The PDK used here is ASAP7 with modified .lib files: the timing, capacitance and power values were changed, while the .lef, .gds and wire RC files are unchanged. All results below are for the modified .lib, and differ from what the original PDK gives.

## config.mk

```make
export PLATFORM = asap7
export DESIGN_NAME = data_mem_store_buf
export DESIGN_NICKNAME = d
export VERILOG_FILES = /design/src/rtl/data_mem_store_buf.sv
export SDC_FILE = /design/constraint.sdc
export NUM_CORES = 1
export LEC_CHECK = 0
export BUFFER_PORTS_ARGS = -buffer_cell BUFx2_ASAP7_75t_R
export CORE_ASPECT_RATIO = 0.5
export CORE_MARGIN = 1
export CORE_UTILIZATION = 39
export CORNER = WC
export CTS_CLUSTER_DIAMETER = 50
export DETAILED_ROUTE_END_ITERATION = 12
export PLACE_DENSITY_LB_ADDON = 0.08
export SYNTH_ARGS = -nofsm -noshare
export SYNTH_HDL_FRONTEND = slang
export SYNTH_SLANG_ARGS = --single-unit
export WC_NLDM_LIB_FILES = /design/modified/asap7sc7p5t_AO_RVT_SS_nldm_211120.lib /design/modified/asap7sc7p5t_INVBUF_RVT_SS_nldm_220122.lib /design/modified/asap7sc7p5t_OA_RVT_SS_nldm_211120.lib /design/modified/asap7sc7p5t_SIMPLE_RVT_SS_nldm_211120.lib /design/modified/asap7sc7p5t_SEQ_RVT_SS_nldm_220123.lib
```

## constraint.sdc

```tcl
# times in ps, capacitances in fF
create_clock -name clk -period 800 [get_ports clk]
set_input_delay 160 -clock clk [delete_from_list [all_inputs] [get_ports clk]]
set_output_delay 160 -clock clk [all_outputs]
set_load 5 [all_outputs]
```

## src/rtl/data_mem_store_buf.sv

```systemverilog
// Posted-write store buffer: in-order drain to the data RAM over req/ack, with a load-hit check.
// Optional store-to-load forwarding is built when STORE_BUF_FWD_EN is defined.
module data_mem_store_buf #(
  parameter int DEPTH = 4,
  parameter int AW    = 32,
  parameter int DW    = 32
) (
  input  logic            clk,
  input  logic            rst,
  input  logic            st_valid,
  input  logic [AW-1:0]   st_addr,
  input  logic [DW-1:0]   st_data,
  input  logic [DW/8-1:0] st_be,
  output logic            st_ready,
  input  logic [AW-1:0]   ld_addr,
  input  logic            ld_valid,
  output logic            ld_hit,
  output logic            ld_fwd_valid,
  output logic [DW-1:0]   ld_fwd_data,
  output logic            mem_req,
  output logic [AW-1:0]   mem_addr,
  output logic [DW-1:0]   mem_wdata,
  output logic [DW/8-1:0] mem_be,
  input  logic            mem_ack,
  output logic            buf_empty
);

  localparam int BW = DW / 8;
  localparam int PW = $clog2(DEPTH);
  localparam int CW = PW + 1;

  typedef enum logic {S_IDLE, S_REQ} state_t;

  state_t          r_state;
  state_t          w_state_next;

  logic [AW-1:0]   r_ent_addr [DEPTH];
  logic [DW-1:0]   r_ent_data [DEPTH];
  logic [BW-1:0]   r_ent_be   [DEPTH];
  logic [DEPTH-1:0] r_ent_vld;

  logic [PW-1:0]   r_wptr;
  logic [PW-1:0]   r_rptr;
  logic [CW-1:0]   r_count;

  logic [AW-1:0]   r_mem_addr;
  logic [DW-1:0]   r_mem_wdata;
  logic [BW-1:0]   r_mem_be;

  logic            w_st_ready;
  logic            w_push;
  logic            w_pop;
  logic            w_load;
  logic            w_head_bypass;
  logic [PW-1:0]   w_rptr_next;
  logic [CW-1:0]   w_count_next;
  logic [DEPTH-1:0] w_match;
  logic            w_unused_ld;

  assign w_st_ready   = (r_count != CW'(DEPTH));
  assign w_push       = st_valid && w_st_ready;
  assign w_pop        = (r_state == S_REQ) && mem_ack;
  assign w_rptr_next  = w_pop ? (r_rptr + PW'(1)) : r_rptr;
  assign w_count_next = r_count + CW'(w_push) - CW'(w_pop);

  // With one entry left, a same-cycle push lands exactly where the new head will be.
  assign w_head_bypass = w_push && (r_wptr == w_rptr_next);

  always_comb begin
    w_state_next = r_state;
    w_load       = 1'b0;
    case (r_state)
      S_IDLE: begin
        if (r_count != '0) begin
          w_state_next = S_REQ;
          w_load       = 1'b1;
        end
      end
      S_REQ: begin
        if (mem_ack) begin
          if (w_count_next != '0) begin
            w_state_next = S_REQ;
            w_load       = 1'b1;
          end else begin
            w_state_next = S_IDLE;
          end
        end
      end
      default: w_state_next = S_IDLE;
    endcase
  end

  always_ff @(posedge clk or posedge rst) begin
    if (rst) begin
      r_state     <= S_IDLE;
      r_wptr      <= '0;
      r_rptr      <= '0;
      r_count     <= '0;
      r_ent_vld   <= '0;
      r_mem_addr  <= '0;
      r_mem_wdata <= '0;
      r_mem_be    <= '0;
    end else begin
      r_state <= w_state_next;
      r_count <= w_count_next;
      r_rptr  <= w_rptr_next;
      if (w_pop) begin
        r_ent_vld[r_rptr] <= 1'b0;
      end
      if (w_push) begin
        r_ent_vld[r_wptr] <= 1'b1;
        r_wptr            <= r_wptr + PW'(1);
      end
      if (w_load) begin
        if (w_head_bypass) begin
          r_mem_addr  <= st_addr;
          r_mem_wdata <= st_data;
          r_mem_be    <= st_be;
        end else begin
          r_mem_addr  <= r_ent_addr[w_rptr_next];
          r_mem_wdata <= r_ent_data[w_rptr_next];
          r_mem_be    <= r_ent_be[w_rptr_next];
        end
      end
    end
  end

  // Payload storage needs no reset; the valid bits guard every use.
  always_ff @(posedge clk) begin
    if (w_push) begin
      r_ent_addr[r_wptr] <= st_addr;
      r_ent_data[r_wptr] <= st_data;
      r_ent_be[r_wptr]   <= st_be;
    end
  end

  genvar gi;
  generate
    for (gi = 0; gi < DEPTH; gi++) begin : g_match
      assign w_match[gi] = r_ent_vld[gi] && (r_ent_addr[gi][AW-1:2] == ld_addr[AW-1:2]);
    end
  endgenerate

  assign ld_hit      = ld_valid && (|w_match);
  assign w_unused_ld = &{1'b0, ld_addr[1:0]};

`ifdef STORE_BUF_FWD_EN
  logic [PW-1:0] w_fwd_idx;

  // Walk oldest to youngest so the last match seen is the youngest one.
  always_comb begin
    logic [PW-1:0] v_idx;
    v_idx     = '0;
    w_fwd_idx = '0;
    for (int k = 0; k < DEPTH; k++) begin
      v_idx = r_rptr + PW'(k);
      if (w_match[v_idx]) begin
        w_fwd_idx = v_idx;
      end
    end
  end

  assign ld_fwd_valid = ld_hit && (r_ent_be[w_fwd_idx] == '1);
  assign ld_fwd_data  = ld_fwd_valid ? r_ent_data[w_fwd_idx] : '0;
`else
  assign ld_fwd_valid = 1'b0;
  assign ld_fwd_data  = '0;
`endif

  assign st_ready  = w_st_ready;
  assign mem_req   = (r_state == S_REQ);
  assign mem_addr  = r_mem_addr;
  assign mem_wdata = r_mem_wdata;
  assign mem_be    = r_mem_be;
  assign buf_empty = (r_count == '0) && !mem_req;

endmodule

```

## asap7_excerpts/config.mk

```make
# Some lines of asap7/config.mk
# The design's config.mk overrides what is set with ?=.
export DONT_USE_CELLS          = *x1p*_ASAP7* *xp*_ASAP7*
export DONT_USE_CELLS          += SDF* ICG*
export PLACE_DENSITY ?= 0.60
export MIN_ROUTING_LAYER       ?= M2
export MIN_CLK_ROUTING_LAYER   ?= M4
export MAX_ROUTING_LAYER       ?= M7
```

## asap7_excerpts/tech.lef

```lef
# Some lines of asap7/lef/asap7_tech_1x_201209.lef
LAYER M2
  TYPE ROUTING ;
  DIRECTION HORIZONTAL ;
  WIDTH 0.018 ;
  PITCH 0.045 0.036 ;
END M2
LAYER M3
  TYPE ROUTING ;
  DIRECTION VERTICAL ;
  PITCH 0.036 ;
  WIDTH 0.018 ;
END M3
LAYER M4
  TYPE ROUTING ;
  DIRECTION HORIZONTAL ;
  PITCH 0.048 ;
  WIDTH 0.024 ;
END M4
LAYER M5
  TYPE ROUTING ;
  DIRECTION VERTICAL ;
  PITCH 0.048 ;
  WIDTH 0.024 ;
END M5
LAYER M6
  TYPE ROUTING ;
  DIRECTION HORIZONTAL ;
  PITCH 0.064 ;
  WIDTH 0.032 ;
END M6
LAYER M7
  TYPE ROUTING ;
  DIRECTION VERTICAL ;
  PITCH 0.064 ;
  WIDTH 0.032 ;
  TYPE ROUTING ;
  DIRECTION VERTICAL ;
END M7
# Some lines of asap7/lef/asap7sc7p5t_28_R_1x_220121a.lef
SITE asap7sc7p5t
  CLASS CORE ;
  SIZE 0.054 BY 0.270 ;
END asap7sc7p5t
```

## asap7_excerpts/setRC.tcl

```tcl
# Some lines of asap7/setRC.tcl
# Resistance in kohm and capacitance in fF, per um of wire. Final timing uses extracted values instead.
set_layer_rc -layer M2 -resistance 4.62311E-02 -capacitance 1.84542E-01
set_layer_rc -layer M3 -resistance 3.63251E-02 -capacitance 1.53955E-01
set_layer_rc -layer M4 -resistance 2.03083E-02 -capacitance 1.89434E-01
set_layer_rc -layer M5 -resistance 1.93005E-02 -capacitance 1.71593E-01
set_layer_rc -layer M6 -resistance 1.18619E-02 -capacitance 1.76146E-01
set_layer_rc -layer M7 -resistance 1.25311E-02 -capacitance 1.47030E-01
set_wire_rc -signal -resistance 3.23151E-02 -capacitance 1.73323E-01
set_wire_rc -clock -resistance 5.13971E-02 -capacitance 1.44549E-01
```

## asap7_excerpts/modified/cells.lib

```liberty
/* Modified .lib (not the original ASAP7 values) */
/* Excerpt of the modified library that the flow read. It holds, for a selection of cell families,
   the type with the most total area after synthesis of run 1. It also covers part of the worst
   setup path after layout of run 1. Some of that path's arcs have their delay table, with only the
   index points near the path's slews and loads. Where several tables fit an arc's edges, the
   slowest sets its delay; tables that set no delay on this path are left out. The other tables are
   samples, cut to their first index points. All files have the units and conditions of the first.
   Other cells, attributes and tables are omitted. */
/* /design/modified/asap7sc7p5t_AO_RVT_SS_nldm_211120.lib (modified) */
library (asap7sc7p5t_AO_RVT_SS_nldm_211120) {
  delay_model : table_lookup;
  capacitive_load_unit (1,ff);
  leakage_power_unit : "1pW";
  time_unit : "1ps";
  voltage_unit : "1V";
  nom_voltage : 0.63;
  lu_table_template (delay_template_7x7_x1) {
    variable_1 : input_net_transition;
    variable_2 : total_output_net_capacitance;
  }
  power_lut_template (power_template_7x7_x1) {
    variable_1 : input_transition_time;
    variable_2 : total_output_net_capacitance;
  }
  cell (AO21x1_ASAP7_75t_R) {
    area : 0.08748;
    leakage_power () {
      value : 2935.85;
    }
    pin (Y) {
      direction : output;
      function : "(A1 * A2) + (B)";
      internal_power () {
        related_pin : "B";
        when : "(!A1 * !A2)";
        rise_power (power_template_7x7_x1) {
          index_1 ("5, 10");
          index_2 ("0.72, 1.44, 2.88");
          values ( \
            "0.0594485, 0.0613987, 0.0628891", \
            "0.0577265, 0.0597522, 0.0613834" \
          );
        }
      }
    }
    pin (A1) {
      direction : input;
      capacitance : 0.499071;
    }
    pin (A2) {
      direction : input;
      capacitance : 0.512404;
    }
    pin (B) {
      direction : input;
      capacitance : 0.513267;
    }
  }
  cell (AOI21x1_ASAP7_75t_R) {
    area : 0.11664;
    pin (Y) {
      direction : output;
      function : "(!A1 * !B) + (!A2 * !B)";
      timing () {
        related_pin : "A1";
        timing_sense : negative_unate;
        timing_type : combinational;
        cell_rise (delay_template_7x7_x1) {
          index_1 ("20, 40");
          index_2 ("0.72, 1.44");
          values ( \
            "18.8036, 23.8236", \
            "22.4045, 28.2896" \
          );
        }
      }
    }
    pin (A1) {
      direction : input;
      capacitance : 0.998566;
    }
    pin (A2) {
      direction : input;
      capacitance : 0.858791;
    }
    pin (B) {
      direction : input;
      capacitance : 1.03436;
    }
  }
}
/* /design/modified/asap7sc7p5t_INVBUF_RVT_SS_nldm_220122.lib (modified) */
library (asap7sc7p5t_INVBUF_RVT_SS_nldm_211120) {
  lu_table_template (delay_template_7x7_x1) {
    variable_1 : input_net_transition;
    variable_2 : total_output_net_capacitance;
  }
  cell (BUFx2_ASAP7_75t_R) {
    area : 0.0729;
    leakage_power () {
      value : 3036.3;
    }
    pin (Y) {
      direction : output;
      function : "A";
      timing () {
        related_pin : "A";
        timing_sense : positive_unate;
        timing_type : combinational;
        cell_rise (delay_template_7x7_x1) {
          index_1 ("20, 40, 80");
          index_2 ("1.44, 2.88, 5.76");
          values ( \
            "37.3712, 43.963, 56.0499", \
            "45.8775, 52.4949, 64.593", \
            "58.6169, 65.4206, 77.6773" \
          );
        }
      }
    }
    pin (A) {
      direction : input;
      capacitance : 0.37481;
    }
  }
  cell (INVx1_ASAP7_75t_R) {
    area : 0.04374;
    leakage_power () {
      value : 933.449;
    }
    pin (Y) {
      direction : output;
      function : "!A";
      timing () {
        related_pin : "A";
        timing_sense : negative_unate;
        timing_type : combinational;
        cell_rise (delay_template_7x7_x1) {
          index_1 ("5, 10, 20");
          index_2 ("0.72, 1.44, 2.88");
          values ( \
            "11.9232, 17.548, 28.6544", \
            "14.0466, 19.7101, 30.8293", \
            "18.252, 24.0346, 35.1787" \
          );
        }
      }
    }
    pin (A) {
      direction : input;
      capacitance : 0.457225;
    }
  }
}
/* /design/modified/asap7sc7p5t_OA_RVT_SS_nldm_211120.lib (modified) */
library (asap7sc7p5t_OA_RVT_SS_nldm_211120) {
  lu_table_template (delay_template_7x7_x1) {
    variable_1 : input_net_transition;
    variable_2 : total_output_net_capacitance;
  }
  cell (OA33x2_ASAP7_75t_R) {
    area : 0.1458;
    pin (Y) {
      direction : output;
      function : "(A1 * B1) + (A1 * B2) + (A1 * B3) + (A2 * B1) + (A2 * B2) + (A2 * B3) + (A3 * B1) + (A3 * B2) + (A3 * B3)";
      timing () {
        related_pin : "B1";
        timing_sense : positive_unate;
        timing_type : combinational;
        when : "(A1 * !A2 * !A3 * !B2 * !B3)";
        cell_fall (delay_template_7x7_x1) {
          index_1 ("5, 10, 20");
          index_2 ("1.44, 2.88, 5.76");
          values ( \
            "45.377, 50.9412, 59.5717", \
            "46.2457, 51.8145, 60.4464", \
            "47.6054, 53.1952, 61.8234" \
          );
        }
      }
    }
    pin (A1) {
      direction : input;
      capacitance : 0.39464;
    }
    pin (A2) {
      direction : input;
      capacitance : 0.371245;
    }
    pin (A3) {
      direction : input;
      capacitance : 0.42247;
    }
    pin (B1) {
      direction : input;
      capacitance : 0.421087;
    }
    pin (B2) {
      direction : input;
      capacitance : 0.404714;
    }
    pin (B3) {
      direction : input;
      capacitance : 0.450922;
    }
  }
  cell (OAI22x1_ASAP7_75t_R) {
    area : 0.1458;
    leakage_power () {
      value : 2625.95;
    }
    pin (Y) {
      direction : output;
      function : "(!A1 * !A2) + (!B1 * !B2)";
    }
    pin (A1) {
      direction : input;
      capacitance : 0.81869;
    }
    pin (A2) {
      direction : input;
      capacitance : 0.933576;
    }
    pin (B1) {
      direction : input;
      capacitance : 0.747144;
    }
    pin (B2) {
      direction : input;
      capacitance : 0.86193;
    }
  }
}
/* /design/modified/asap7sc7p5t_SIMPLE_RVT_SS_nldm_211120.lib (modified) */
library (asap7sc7p5t_SIMPLE_RVT_SS_nldm_211120) {
  lu_table_template (delay_template_7x7_x1) {
    variable_1 : input_net_transition;
    variable_2 : total_output_net_capacitance;
  }
  power_lut_template (power_template_7x7_x1) {
    variable_1 : input_transition_time;
    variable_2 : total_output_net_capacitance;
  }
  cell (AND3x1_ASAP7_75t_R) {
    area : 0.08748;
    leakage_power () {
      value : 2442.64;
    }
    pin (Y) {
      direction : output;
      function : "(A * B * C)";
      timing () {
        related_pin : "A";
        timing_sense : positive_unate;
        timing_type : combinational;
        cell_rise (delay_template_7x7_x1) {
          index_1 ("5, 10");
          index_2 ("0.72, 1.44, 2.88");
          values ( \
            "37.5411, 44.3703, 56.2181", \
            "38.9581, 45.7472, 57.6288" \
          );
        }
      }
    }
    pin (A) {
      direction : input;
      capacitance : 0.406014;
    }
    pin (B) {
      direction : input;
      capacitance : 0.378238;
    }
    pin (C) {
      direction : input;
      capacitance : 0.377654;
    }
  }
  cell (FAx1_ASAP7_75t_R) {
    area : 0.20412;
    leakage_power () {
      value : 5834.36;
    }
    pin (CON) {
      direction : output;
      function : "(!A * !B) + (!A * !CI) + (!B * !CI)";
      timing () {
        related_pin : "A";
        timing_sense : negative_unate;
        timing_type : combinational;
        cell_rise (delay_template_7x7_x1) {
          index_1 ("5, 10");
          index_2 ("0.72, 1.44");
          values ( \
            "38.6021, 50.9512", \
            "40.8569, 53.2439" \
          );
        }
      }
    }
    pin (SN) {
      direction : output;
      function : "(A * B * !CI) + (A * !B * CI) + (!A * B * CI) + (!A * !B * !CI)";
    }
    pin (A) {
      direction : input;
      capacitance : 1.88319;
    }
    pin (B) {
      direction : input;
      capacitance : 2.06054;
    }
    pin (CI) {
      direction : input;
      capacitance : 1.56363;
    }
  }
  cell (NAND2x1_ASAP7_75t_R) {
    area : 0.08748;
    leakage_power () {
      value : 1325.87;
    }
    pin (Y) {
      direction : output;
      function : "(!A) + (!B)";
      timing () {
        related_pin : "A";
        timing_sense : negative_unate;
        timing_type : combinational;
        cell_rise (delay_template_7x7_x1) {
          index_1 ("5, 10, 20");
          index_2 ("0.72, 1.44");
          values ( \
            "20.9837, 27.6374", \
            "23.2886, 29.9994", \
            "28.2479, 34.9179" \
          );
        }
      }
    }
    pin (A) {
      direction : input;
      capacitance : 0.776915;
    }
    pin (B) {
      direction : input;
      capacitance : 0.776533;
    }
  }
  cell (NOR2x1_ASAP7_75t_R) {
    area : 0.08748;
    leakage_power () {
      value : 1582.46;
    }
    pin (Y) {
      direction : output;
      function : "(!A * !B)";
      timing () {
        related_pin : "A";
        timing_sense : negative_unate;
        timing_type : combinational;
        cell_rise (delay_template_7x7_x1) {
          index_1 ("5, 10");
          index_2 ("0.72, 1.44, 2.88");
          values ( \
            "16.7336, 22.3138, 33.3522", \
            "18.6922, 24.3137, 35.3975" \
          );
        }
      }
      internal_power () {
        related_pin : "B";
        rise_power (power_template_7x7_x1) {
          index_1 ("5, 10, 20");
          index_2 ("0.72, 1.44");
          values ( \
            "0.103857, 0.105368", \
            "0.101072, 0.102885", \
            "0.0988256, 0.100301" \
          );
        }
      }
    }
    pin (A) {
      direction : input;
      capacitance : 0.714556;
    }
    pin (B) {
      direction : input;
      capacitance : 0.726297;
    }
  }
  cell (OR3x1_ASAP7_75t_R) {
    area : 0.08748;
    leakage_power () {
      value : 2187.17;
    }
    pin (Y) {
      direction : output;
      function : "(A) + (B) + (C)";
    }
    pin (A) {
      direction : input;
      capacitance : 0.598605;
    }
    pin (B) {
      direction : input;
      capacitance : 0.556884;
    }
    pin (C) {
      direction : input;
      capacitance : 0.557452;
    }
  }
  cell (OR4x1_ASAP7_75t_R) {
    area : 0.10206;
    pin (Y) {
      direction : output;
      function : "(A) + (B) + (C) + (D)";
      timing () {
        related_pin : "D";
        timing_sense : positive_unate;
        timing_type : combinational;
        cell_fall (delay_template_7x7_x1) {
          index_1 ("10, 20, 40");
          index_2 ("0.72, 1.44");
          values ( \
            "50.9609, 56.5134", \
            "52.5404, 58.1002", \
            "55.3448, 60.911" \
          );
        }
      }
    }
    pin (A) {
      direction : input;
      capacitance : 0.603847;
    }
    pin (B) {
      direction : input;
      capacitance : 0.555769;
    }
    pin (C) {
      direction : input;
      capacitance : 0.55138;
    }
    pin (D) {
      direction : input;
      capacitance : 0.572191;
    }
  }
  cell (TIEHIx1_ASAP7_75t_R) {
    area : 0.04374;
    leakage_power () {
      value : 2.62945;
    }
    pin (H) {
      direction : output;
      function : "1";
    }
  }
  cell (XNOR2x2_ASAP7_75t_R) {
    area : 0.16038;
    leakage_power () {
      value : 7183.11;
    }
    pin (Y) {
      direction : output;
      function : "(A * B) + (!A * !B)";
      timing () {
        related_pin : "A";
        timing_sense : negative_unate;
        timing_type : combinational;
        when : "!B";
        cell_fall (delay_template_7x7_x1) {
          index_1 ("40, 80, 160");
          index_2 ("1.44, 2.88");
          values ( \
            "56.5327, 61.5897", \
            "64.5512, 69.6407", \
            "76.3137, 81.3564" \
          );
        }
      }
    }
    pin (A) {
      direction : input;
      capacitance : 0.748819;
    }
    pin (B) {
      direction : input;
      capacitance : 0.712797;
    }
  }
}
/* /design/modified/asap7sc7p5t_SEQ_RVT_SS_nldm_220123.lib (modified) */
library (asap7sc7p5t_SEQ_RVT_SS_nldm_220123) {
  lu_table_template (delay_template_7x7) {
    variable_1 : input_net_transition;
    variable_2 : total_output_net_capacitance;
  }
  power_lut_template (passive_power_template_7x1) {
    variable_1 : input_transition_time;
  }
  cell (DFFHQNx1_ASAP7_75t_R) {
    area : 0.2916;
    leakage_power () {
      value : 6579.82;
    }
    pin (QN) {
      direction : output;
      function : "IQN";
      timing () {
        related_pin : "CLK";
        timing_sense : non_unate;
        timing_type : rising_edge;
        cell_rise (delay_template_7x7) {
          index_1 ("20, 40");
          index_2 ("1.44, 2.88, 5.76");
          values ( \
            "76.271, 87.9083, 107.546", \
            "82.5933, 94.2304, 113.865" \
          );
        }
      }
    }
    pin (CLK) {
      direction : input;
      capacitance : 0.455571;
      internal_power () {
        when : "(!D * !QN)";
        fall_power (passive_power_template_7x1) {
          index_1 ("5, 10, 20");
          values ( \
            "0.370068, 0.368343, 0.364984" \
          );
        }
      }
    }
    pin (D) {
      direction : input;
      capacitance : 0.535221;
    }
    ff (IQN,IQNN) {
      clocked_on : "CLK";
      next_state : "!D";
    }
  }
}
```

(results with the modified .lib)
[Use of the excerpt's cells after synthesis of run 1]
Cells by type
  DFFHQNx1: number 272, area 79.315 um^2
  AO21x1: number 378, area 33.067 um^2
  NOR2x1: number 307, area 26.856 um^2
  BUFx2: number 179, area 13.049 um^2
  OAI22x1: number 82, area 11.956 um^2
  XNOR2x2: number 60, area 9.623 um^2
  AND3x1: number 100, area 8.748 um^2
  OR3x1: number 72, area 6.299 um^2
  INVx1: number 81, area 3.543 um^2
  OR4x1: number 32, area 3.266 um^2
  NAND2x1: number 5, area 0.437 um^2
  AOI21x1: number 3, area 0.350 um^2
  OA33x2: number 2, area 0.292 um^2
  FAx1: number 1, area 0.204 um^2
  TIEHIx1: number 1, area 0.044 um^2
  types not in the excerpt (27): number 410, area 67.724 um^2
  total: number 1985, area 264.773 um^2

[Slew, load and delay along the final worst setup path of run 1]
Loads are pin plus wire capacitance. Wire resistance can move a delay away from a plain table lookup.
Launch
  path kind: flip-flop to output port
  clock arrival at the launching flip-flop: 167.3 ps
Arc by arc
  DFFHQNx1: arc CLK to QN, transitions rise to rise, wire delay to the input 0.0 ps, input transition 27.5 ps, output load 2.93 fF, cell delay 90.4 ps, arrival at the output 257.8 ps
  XNOR2x2: arc A to Y, transitions rise to fall, wire delay to the input 0.5 ps, input transition 56.0 ps, output load 1.91 fF, cell delay 61.3 ps, arrival at the output 319.6 ps
  OR4x1: arc D to Y, transitions fall to fall, wire delay to the input 0.3 ps, input transition 19.9 ps, output load 0.95 fF, cell delay 54.2 ps, arrival at the output 374.1 ps
  OR5x1: arc A to Y, transitions fall to fall, wire delay to the input 0.1 ps, input transition 21.5 ps, output load 1.56 fF, cell delay 60.8 ps, arrival at the output 435.0 ps
  OR4x1: arc C to Y, transitions fall to fall, wire delay to the input 0.2 ps, input transition 31.2 ps, output load 0.47 fF, cell delay 51.4 ps, arrival at the output 486.6 ps
  OA33x2: arc B1 to Y, transitions fall to fall, wire delay to the input 0.0 ps, input transition 16.9 ps, output load 1.43 fF, cell delay 47.1 ps, arrival at the output 533.7 ps
  AOI21x1: arc A1 to Y, transitions fall to rise, wire delay to the input 0.2 ps, input transition 20.6 ps, output load 1.36 fF, cell delay 23.3 ps, arrival at the output 557.2 ps
  BUFx2: arc A to Y, transitions rise to rise, wire delay to the input 0.3 ps, input transition 34.2 ps, output load 5.16 fF, cell delay 59.3 ps, arrival at the output 616.8 ps
At the end point
  arrival time: 617.3 ps
  data required time: 640.0 ps
  setup slack: 22.7 ps

(results with the modified .lib)
==> flow_summary_export.csv, run 1 <==
group,metric,value,unit
worst_setup_path,r2r_cells,13,
synth,synth_comb_area_leader,"compound AO/OA/AOI/OAI gates",
worst_hold_path,hold_path_depth,3,
clock_tree,cts_tree,"done",
cells_and_area,drive_gt1_share,24.5,%
worst_setup_path,cp.required,640,ps
synth,synth_fa_ha_area_share,0.0771,%
worst_setup_path,cp.depth,7,
route,first_pass_iters,4,
worst_setup_path,path_cells,"XNOR2x2, OR4x1, OR5x1, OR4x1, OA33x2, AOI21x1, BUFx2",
power_and_ir_drop,vdd_drop_max,2.40,mV
synth,synth-compound-area-share,28.9,%
global_routing,grt_remaining_overflow,0,
floorplan,die_w,38.8,um
cells_and_area,areaGrowthSynthToFinish,8.17,%
synth,synth-seq-cells,352,
sta,rsz0062_at_grt,"false",
worst_setup_path,cpLargestDelayFamily,"simple AND/OR/NAND/NOR gates",
worst_setup_path,worstPathArrival,617,ps
synth,ys_seq_area_share,41.4,%
worst_setup_path,worstSetupEndpointType,"output pin",
power_and_ir_drop,p_per_area,7950,mW/mm2
sta,finalCritPeriodShare,97.2,%
synth,yosysWarningCount,1,
clock_tree,htreeDepth,1,
sta,worstMarginPinSlew,297,ps
global_routing,grt_pass1_wl,9.80,mm
sta,slew_viol_final,0,
synth,synth_cell_type_count,42,
clock_tree,cts_sinks,352,
sta,clock-skew-final,16.0,ps
place,placed_cells,2268,
clock_tree,ctsHoldBuffers,0,
floorplan,die_area,793,um2
sta,max_slew_margin,7.18,%
worst_setup_path,path_max_fanout,3,
floorplan,start_util,39.8,%
route,drc,0,
job,drv_cap,0,
synth,synth-async-reset-ratio,22.7,%
sta,setup_viol,0,
clock_tree,cts_buffers,25,
synth,syn_area_per_cell,0.133,um2
sta,tns,0,ps
worst_hold_path,worstHoldPathType,"input pin to flop",
clock_tree,worstSkewPairLatency,167,ps
synth,synth-simple-area-share,18.0,%
floorplan,coreArea,665,um2
worst_setup_path,crit_path_start_kind,"flop",
route,wl,6.74,mm
worst_setup_path,crit_type,"flop to output pin",
cells_and_area,n_fill_cell,3552,
global_routing,grt_max_degree,86,
worst_setup_path,cpPeakStageDelay,90,ps
sta,finalHoldViolCount,0,
cells_and_area,antenna_cells,0,
clock_tree,cts_buffer_depth,3,
place,post-dp-hpwl,4.24,mm
clock_tree,cts_setup_buffers,0,
sta,fmax,1290,MHz
run_status,outcome,"completed",
clock_tree,cts_root_buffer,"BUFx8",
global_routing,grt_pass1_vias,16698,
synth,netlist_area,265,um2
floorplan,die_h,20.4,um
worst_setup_path,crit_path_frequent_cell,"OR4x1",
route,drt_iter0_markers,469,
sta,period_needed,777,ps
cells_and_area,fin_cells,2314,
place,routabilityCongestion,0.576,
synth,syn-instance-count,1985,
route,ant_nets,0,
route,via_per_inst,8.12,
worst_setup_path,crit_path_top_delay_cell,"DFFHQNx1",
route,via_count,18783,
route,post_drt_wl_per_cell,2.91,um
power_and_ir_drop,leakage,5040,nW
clock_tree,cts_resized,0,
clock_tree,clk_pin_slew,29,ps
synth,synth_xor_area_share,3.69,%
synth,synth_ff_type,"DFFHQNx1",
global_routing,track_usage,9.88,%
floorplan,ioPinCount,210,
worst_setup_path,critPathBufInv,1,
place,port_buffers,174,
cells_and_area,final_nets,2233,
floorplan,rows,67,
==> final timing paths <==
path / start / end / slack, ps
min: st_data[26] / mem_wdata[26]$_DFFE_PP0P_ / 31
max in group asynchronous: rst / mem_addr[19]$_DFFE_PP0P_ / 564
min reg2reg: mem_wdata[15]$_DFFE_PP0P_ / mem_wdata[15]$_DFFE_PP0P_ / 69
min in group asynchronous: rst / mem_wdata[12]$_DFFE_PP0P_ / 34
max reg2reg: mem_req$_DFF_PP0_ / mem_wdata[3]$_DFFE_PP0P_ / 91
max: r_ent_addr[2][12]$_DFFE_PP_ / ld_hit / 23
==> cell families after synthesis <==
group / Yosys count
flops: 352
other cells: 2
buf+inv: 299
simple gates: 535
xor+xnor: 61
fa+ha+maj: 1
compound gates: 735
==> report_power, final <==
group | leakage [nW] | internal [W] | switching (W)
clock network | 310 | 0.000126 | 0.000153
registers | 2120 | 0.000650 | 0.000163
logic | 2610 | 0.000528 | 0.000651
total | 5040 | 0.00130 | 0.000967
==> cell type report <==
class                   instances  area, um2  share of cell area (%)
clock buffers                  27       7.92                    2.76
clock inverters                19       1.97                   0.687
inverters                      86       3.95                    1.38
multi-input cells            1332        134                    46.8
flip-flops and latches        352        110                    38.3
well taps                     168       4.90                    1.71
tie cells                     113       4.94                    1.73
repair buffers                217       19.0                    6.62
==> worst reg2reg max path: stages, from the launching register on <==
cell         delay [ps]
DFFASRHQNx1         105
INVx5                31
AND2x2               52
XNOR2x2              53
OR2x2                35
FAx1                 50
XNOR2x2              61
XNOR2x2              43
OR3x1                25
OA31x2               49
BUFx6f               59
BUFx6f               70
OAI21x1              17
OAI22x1              19
==> synth_stat cells, types with 60 or more instances <==
library cell / instances / share of area, %
AO21x1: 378 / 12
BUFx2: 179 / 4.9
NOR2x1: 307 / 10
DFFASRHQNx1: 80 / 11
INVx1: 81 / 1.3
DFFHQNx1: 272 / 30
OA211x2: 68 / 3.0
OR3x1: 72 / 2.4
OAI22x1: 82 / 4.5
AND3x1: 100 / 3.3
OA21x2: 108 / 4.2
OAI21x1: 70 / 3.1
XNOR2x2: 60 / 3.6
==> sequential cells by signal, indices dropped and copies added (netlist names) <==
| signal | flops |
|---|---|
| r_ent_addr | 128 |
| r_ent_data | 128 |
| mem_addr | 32 |
| mem_wdata | 32 |
| r_ent_be | 16 |
| mem_be | 4 |
| r_ent_vld | 4 |
| r_count | 3 |
| r_rptr | 2 |
| r_wptr | 2 |
| mem_req | 1 |
==> routing by layer <==
layer	GRT usage, %	routed length (um)	up-vias
M6	0	0	0
M5	2.14	245	0
M3	19.8	3190	856
M7	0	0	-
M4	1.72	388	216
M1	-	-	7021
M2	24.3	2910	10690
==> cell usage in the layout, fill, tap and decap left out, drive strengths merged, types with 3 or more instances in the layout <==
cell type / count
AO21: 378
NOR2: 307
DFFHQN: 272
BUF: 244
OA21: 108
INV: 103
AND3: 100
OAI22: 82
DFFASRHQN: 80
TIEHI: 80
OR3: 72
OAI21: 70
OA211: 68
XNOR2: 60
TIELO: 33
OR4: 33
AO22: 10
AO221: 8
NAND2: 7
OR2: 5
OR5: 5
AND2: 4
AOI21: 3
==> metrics by stage <==
step | instance area (um2) | total power [W] | setup slack, ps | util, % | hold slack (ps)
2_1_floorplan | 270 | 0.00180 | 79.0 | - | 67.4
3_3_place_gp | 277 | 0.00200 | 55.2 | 41.6 | 69.9
3_5_place_dp | 277 | 0.00201 | 52.0 | 41.6 | 69.8
4_1_cts | 286 | 0.00228 | 15.4 | 43.1 | 23.9
5_1_grt | 286 | 0.00238 | 2.10 | 43.1 | 20.1
6_report | 286 | 0.00228 | 22.7 | 43.1 | 30.9
Power figures use the tool's default switching activity.
==> inputs of run 2 (changes only) <==
- MAX_ROUTING_LAYER: not set -> M5
(results with the modified .lib)
==> run 2 against run 1 <==
Sequential power is essentially flat. Final cell count is essentially flat. Clock-buffer cell count grew 4. Largest cell class unchanged. Highest routed layer unchanged.
==> flow_summary_export.csv, run 2 (same netlist as run 1, synthesis figures left out) <==
group,metric,value,unit
worst_setup_path,crit_path_start_kind,"flop",
cells_and_area,final_nets,2234,
sta,clock-skew-final,16.9,ps
run_status,outcome,"completed",
sta,fmax,1290,MHz
sta,setup_viol,0,
floorplan,die_w,38.8,um
sta,period_needed,777,ps
job,drv_cap,0,
place,post-dp-hpwl,4.26,mm
floorplan,coreArea,665,um2
place,port_buffers,174,
power_and_ir_drop,vdd_drop_max,2.23,mV
cells_and_area,areaGrowthSynthToFinish,7.89,%
global_routing,grt_pass1_vias,16814,
worst_hold_path,worstHoldPathType,"input pin to flop",
clock_tree,worstSkewPairLatency,168,ps
floorplan,rows,67,
sta,slew_viol_final,0,
clock_tree,htreeDepth,1,
cells_and_area,layout_common_cells,"378 x AO21x1, 307 x NOR2x1, 272 x DFFHQNx1, 179 x BUFx2, 108 x OA21x2",
cells_and_area,antenna_cells,0,
floorplan,die_h,20.4,um
route,first_pass_iters,4,
power_and_ir_drop,p_per_area,7930,mW/mm2
cells_and_area,fin_area,286,um2
floorplan,die_area,793,um2
worst_setup_path,crit_type,"flop to output pin",
clock_tree,cts_buffer_depth,3,
route,drt_iter0_markers,457,
sta,finalHoldViolCount,0,
sta,rsz0062_at_grt,"false",
route,wl,6.74,mm
clock_tree,cts_tree,"done",
cells_and_area,n_fill_cell,3460,
floorplan,start_util,39.8,%
cells_and_area,drive_gt1_share,24.3,%
route,via_per_inst,8.13,
power_and_ir_drop,leakage,5050,nW
place,place_area,277,um2
route,via_count,18799,
sta,worstMarginPinSlew,238,ps
sta,finalCritPeriodShare,97.1,%
sta,tns,0,ps
cells_and_area,fin_util,42.9,%
sta,max_slew_margin,25.6,%
route,post_drt_wl_per_cell,2.91,um
cells_and_area,final_common_cell,"AO21x1",
power_and_ir_drop,power,0.00227,W
clock_tree,cts_root_buffer,"BUFx8",
clock_tree,clk_pin_slew,29,ps
sta,setup_ws,23.3,ps
route,ant_nets,0,
worst_setup_path,worstSetupEndpointType,"output pin",
place,routabilityCongestion,0.636,
clock_tree,cts_buffers,24,
cells_and_area,reg_top3,"r_ent_addr (128), r_ent_data (128)",
floorplan,ioPinCount,210,
global_routing,grt_remaining_overflow,0,
clock_tree,cts_sinks,352,
route,drc,0,
global_routing,grt_max_degree,85,
clock_tree,cts_resized,0,
place,dp_slack,33.7,ps
worst_setup_path,worstPathArrival,617,ps
global_routing,track_usage,12.9,%
global_routing,grt_pass1_wl,9.91,mm
worst_setup_path,path_max_fanout,3,
worst_setup_path,cp.required,640,ps
-- run 2: cell count changes in the layout (fill, tap and decap cells not counted), sizes merged --
cell     before  now
INV         103   98
BUF         244  250
CKINVDC       2    0
-- run 2: critical path, stage by stage (launching register included) --
cell and delay (ps):
DFFHQNx1 87, XNOR2x2 62, OR4x1 61, OR4x1 56, OR4x1 52, OA33x2 46
AOI21x1 23, BUFx2 60
-- run 2: final timing paths --
check,cells past startpoint,endpoint,startpoint,slack (ps)
max,7,ld_hit,r_ent_addr[3][28]$_DFFE_PP_,23
min,3,mem_addr[27]$_DFFE_PP0P_,st_addr[27],32
max reg2reg,13,mem_wdata[10]$_DFFE_PP0P_,mem_req$_DFF_PP0_,102
min reg2reg,1,mem_addr[20]$_DFFE_PP0P_,mem_addr[20]$_DFFE_PP0P_,70
max in group asynchronous,4,r_rptr[0]$_DFF_PP0_,rst,623
min in group asynchronous,3,mem_wdata[12]$_DFFE_PP0P_,rst,39
-- run 2: routing by layer --
layer	global-route usage (%)	routed length [um]	up-vias
M7	-	0	-
M6	-	0	0
M5	2.18	265	0
M4	1.94	369	228
M3	19.6	3140	797
M2	24.6	2970	10753
M1	-	-	7021
-- run 2: cell type report --
class                   instances  area, um2  area share (%)
well taps                     168       4.90            1.71
flip-flops and latches        352        110            38.4
clock buffers                  31       8.08            2.83
tie cells                     113       4.94            1.73
inverters                      86       3.95            1.38
multi-input cells            1332        134            47.0
repair buffers                219       19.2            6.71
clock inverters                12      0.846           0.296
-- run 2: timing repair --
action | 4_1_cts | 5_1_grt
setup buffers | 0 | 0
hold endpoints to repair | 1 | 0
hold buffers | 1 | 0
-- run 2: power by group --
group,switching [W],total (W),internal [W]
Clock,0.000147,0.000270,0.000123
Sequential,0.000163,0.000815,0.000650
Combinational,0.000651,0.00118,0.000526
-- run 2: metrics by stage --
step                instances  hold slack [ps]
floorplan                2096             67.4
global placement         2269             70.2
detailed placement       2269             69.7
CTS                      2313             24.4
global route             2313             21.5
finish                   2313             31.9
==> inputs of run 3 (changes only) <==
==> constraint.sdc (replaced) <==
# times in ps, capacitances in fF
create_clock -name clk -period 820 [get_ports clk]
set_input_delay 164 -clock clk [delete_from_list [all_inputs] [get_ports clk]]
set_output_delay 164 -clock clk [all_outputs]
set_load 1 [all_outputs]
(results with the modified .lib)
==> run 3 against run 2 <==
First-iteration DRC count rose by 16%. Clock power fell by 3%. Critical endpoint unchanged. Flip-flop and latch count did not move. Sequential power down 2%. Setup slack gained 34 ps. Via count decreased by 1.2%. Sequential share of layout area increased by 0.078 points. Worst hold slack improved by 2.3 ps.
==> flow_summary_export.csv, run 3 (same netlist as run 1, synthesis figures left out) <==
group,metric,value,unit
place,port_buffers,174,
global_routing,grt_pass1_wl,9.83,mm
sta,max_slew_margin,22.0,%
sta,fmax,1310,MHz
cells_and_area,drive_gt1_share,24.2,%
worst_setup_path,cp-startpoint,"r_ent_addr[2][12]$_DFFE_PP_",
global_routing,grt_max_degree,82,
cells_and_area,final_nets,2230,
clock_tree,worstSkewPairLatency,169,ps
sta,finalCritPeriodShare,93.0,%
floorplan,ioPinCount,210,
floorplan,die_area,793,um2
floorplan,start_util,39.8,%
floorplan,coreArea,665,um2
clock_tree,cts_sinks,352,
global_routing,grt_remaining_overflow,0,
sta,tns,0,ps
worst_setup_path,crit_path_end,"ld_hit",
worst_setup_path,crit_path_start_kind,"flop",
sta,finalHoldViolCount,0,
worst_setup_path,worstPathArrival,599,ps
clock_tree,cts_setup_buffers,0,
worst_setup_path,r2r_end,"mem_wdata[11]$_DFFE_PP0P_",
floorplan,die_w,38.8,um
worst_setup_path,r2r_cells,12,
sta,worstMarginPinSlew,250,ps
route,first_pass_iters,4,
job,drv_cap,0,
worst_setup_path,path_max_fanout,3,
power_and_ir_drop,power,0.00214,W
clock_tree,cts_tree,"done",
cells_and_area,fin_cells,2310,
floorplan,die_h,20.4,um
route,post_drt_wl_per_cell,2.92,um
worst_setup_path,cp.required,656,ps
clock_tree,clk_pin_slew,28,ps
cells_and_area,antenna_cells,0,
power_and_ir_drop,leakage,5010,nW
place,post-dp-hpwl,4.21,mm
worst_setup_path,crit_type,"flop to output pin",
cells_and_area,fin_util,42.9,%
worst_setup_path,rrSetupSlack,121,ps
place,routabilityCongestion,0.638,
run_status,outcome,"completed",
worst_hold_path,worstHoldPathType,"input pin to flop",
sta,rsz0062_at_grt,"false",
route,ant_nets,0,
worst_setup_path,worstSetupEndpointType,"output pin",
route,via_count,18578,
clock_tree,cts_root_buffer,"BUFx8",
sta,hold-worst-slack,34.2,ps
sta,clock-skew-final,17.6,ps
floorplan,rows,67,
sta,period_needed,763,ps
clock_tree,htreeDepth,1,
power_and_ir_drop,vdd_drop_max,3.09,mV
cells_and_area,final_common_cell,"AO21x1",
route,drc,0,
worst_setup_path,reg2reg_from,"mem_req$_DFF_PP0_",
global_routing,grt_pass1_vias,16524,
worst_hold_path,hp-start,"st_data[5]",
route,wl,6.74,mm
cells_and_area,reg_top3,"r_ent_addr (128), r_ent_data (128)",
clock_tree,cts_buffer_depth,3,
route,via_per_inst,8.04,
cells_and_area,areaGrowthSynthToFinish,7.67,%
sta,setup_viol,0,
clock_tree,cts_buffers,24,
sta,slew_viol_final,0,
cells_and_area,n_fill_cell,3499,
cells_and_area,layout_common_cells,"378 x AO21x1, 307 x NOR2x1, 272 x DFFHQNx1, 176 x BUFx2, 108 x OA21x2",
route,drt_iter0_markers,532,
power_and_ir_drop,p_per_area,7500,mW/mm2
place,placed_cells,2265,
global_routing,track_usage,12.9,%
==> run 3: cell count changes in the layout (fill, tap and decap cells not counted), sizes merged <==
| cell | previous run | this run |
|---|---|---|
| BUF | 250 | 242 |
| INV | 98 | 103 |
==> run 3: worst max-delay path: stages (launching register included) <==
cell      delay [ps]
DFFHQNx1          90
XNOR2x2           62
OR4x1             54
OR5x1             61
OR4x1             52
OA33x2            48
AOI21x1           24
BUFx2             43
==> run 3: cell type report <==
class                           instances  area [um2]  share of cell area, %
Multi-Input combinational cell       1332         134                   47.1
Sequential cell                       352         110                   38.5
Timing Repair Buffer                  215        18.6                   6.52
Clock buffer                           27        7.77                   2.73
Tie cell                              113        4.94                   1.73
Tap cell                              168        4.90                   1.72
Inverter                               86        3.95                   1.39
Clock inverter                         17        1.15                  0.404
==> run 3: metal layers <==
metal / wire length, um / track usage, % / vias up / part of all wire (%)
M1: - / - / 7014 / -
M7: 0 / - / - / 0
M4: 359 / 1.58 / 215 / 5.3
M5: 248 / 2.02 / 0 / 3.7
M2: 2950 / 24.4 / 10544 / 44
M3: 3180 / 20.1 / 805 / 47
M6: 0 / - / 0 / 0
==> run 3: what timing repair did <==
item                                   in CTS  in global routing
gates resized for setup                     0                  0
endpoints found under the hold margin       1                  0
hold buffers                                1                  0
==> run 3: how the worst min path moves through the flow <==
stage | to | cells after the start
6_report | mem_wdata[5]$_DFFE_PP0P_ | 3
5_1_grt | mem_wdata[27]$_DFFE_PP0P_ | 3
4_1_cts | mem_wdata[27]$_DFFE_PP0P_ | 3
3_5_place_dp | mem_addr[20]$_DFFE_PP0P_ | 1
3_3_place_gp | mem_wdata[23]$_DFFE_PP0P_ | 1
2_1_floorplan | mem_addr[18]$_DFFE_PP0P_ | 1
==> run 3: power breakdown <==
part	internal (W)	total, W	switching, W
clock	0.000118	0.000263	0.000144
combinational	0.000510	0.00108	0.000568
sequential	0.000634	0.000795	0.000158
total	0.00126	0.00214	0.000871
==> run 3: metrics by stage <==
stage	instance area [um2]	worst slack, ps
final	285	57.3
after global routing	285	35.6
after CTS	285	50.2
after detailed placement	276	44.6
after global placement	276	46.2
after floorplan	270	95.1
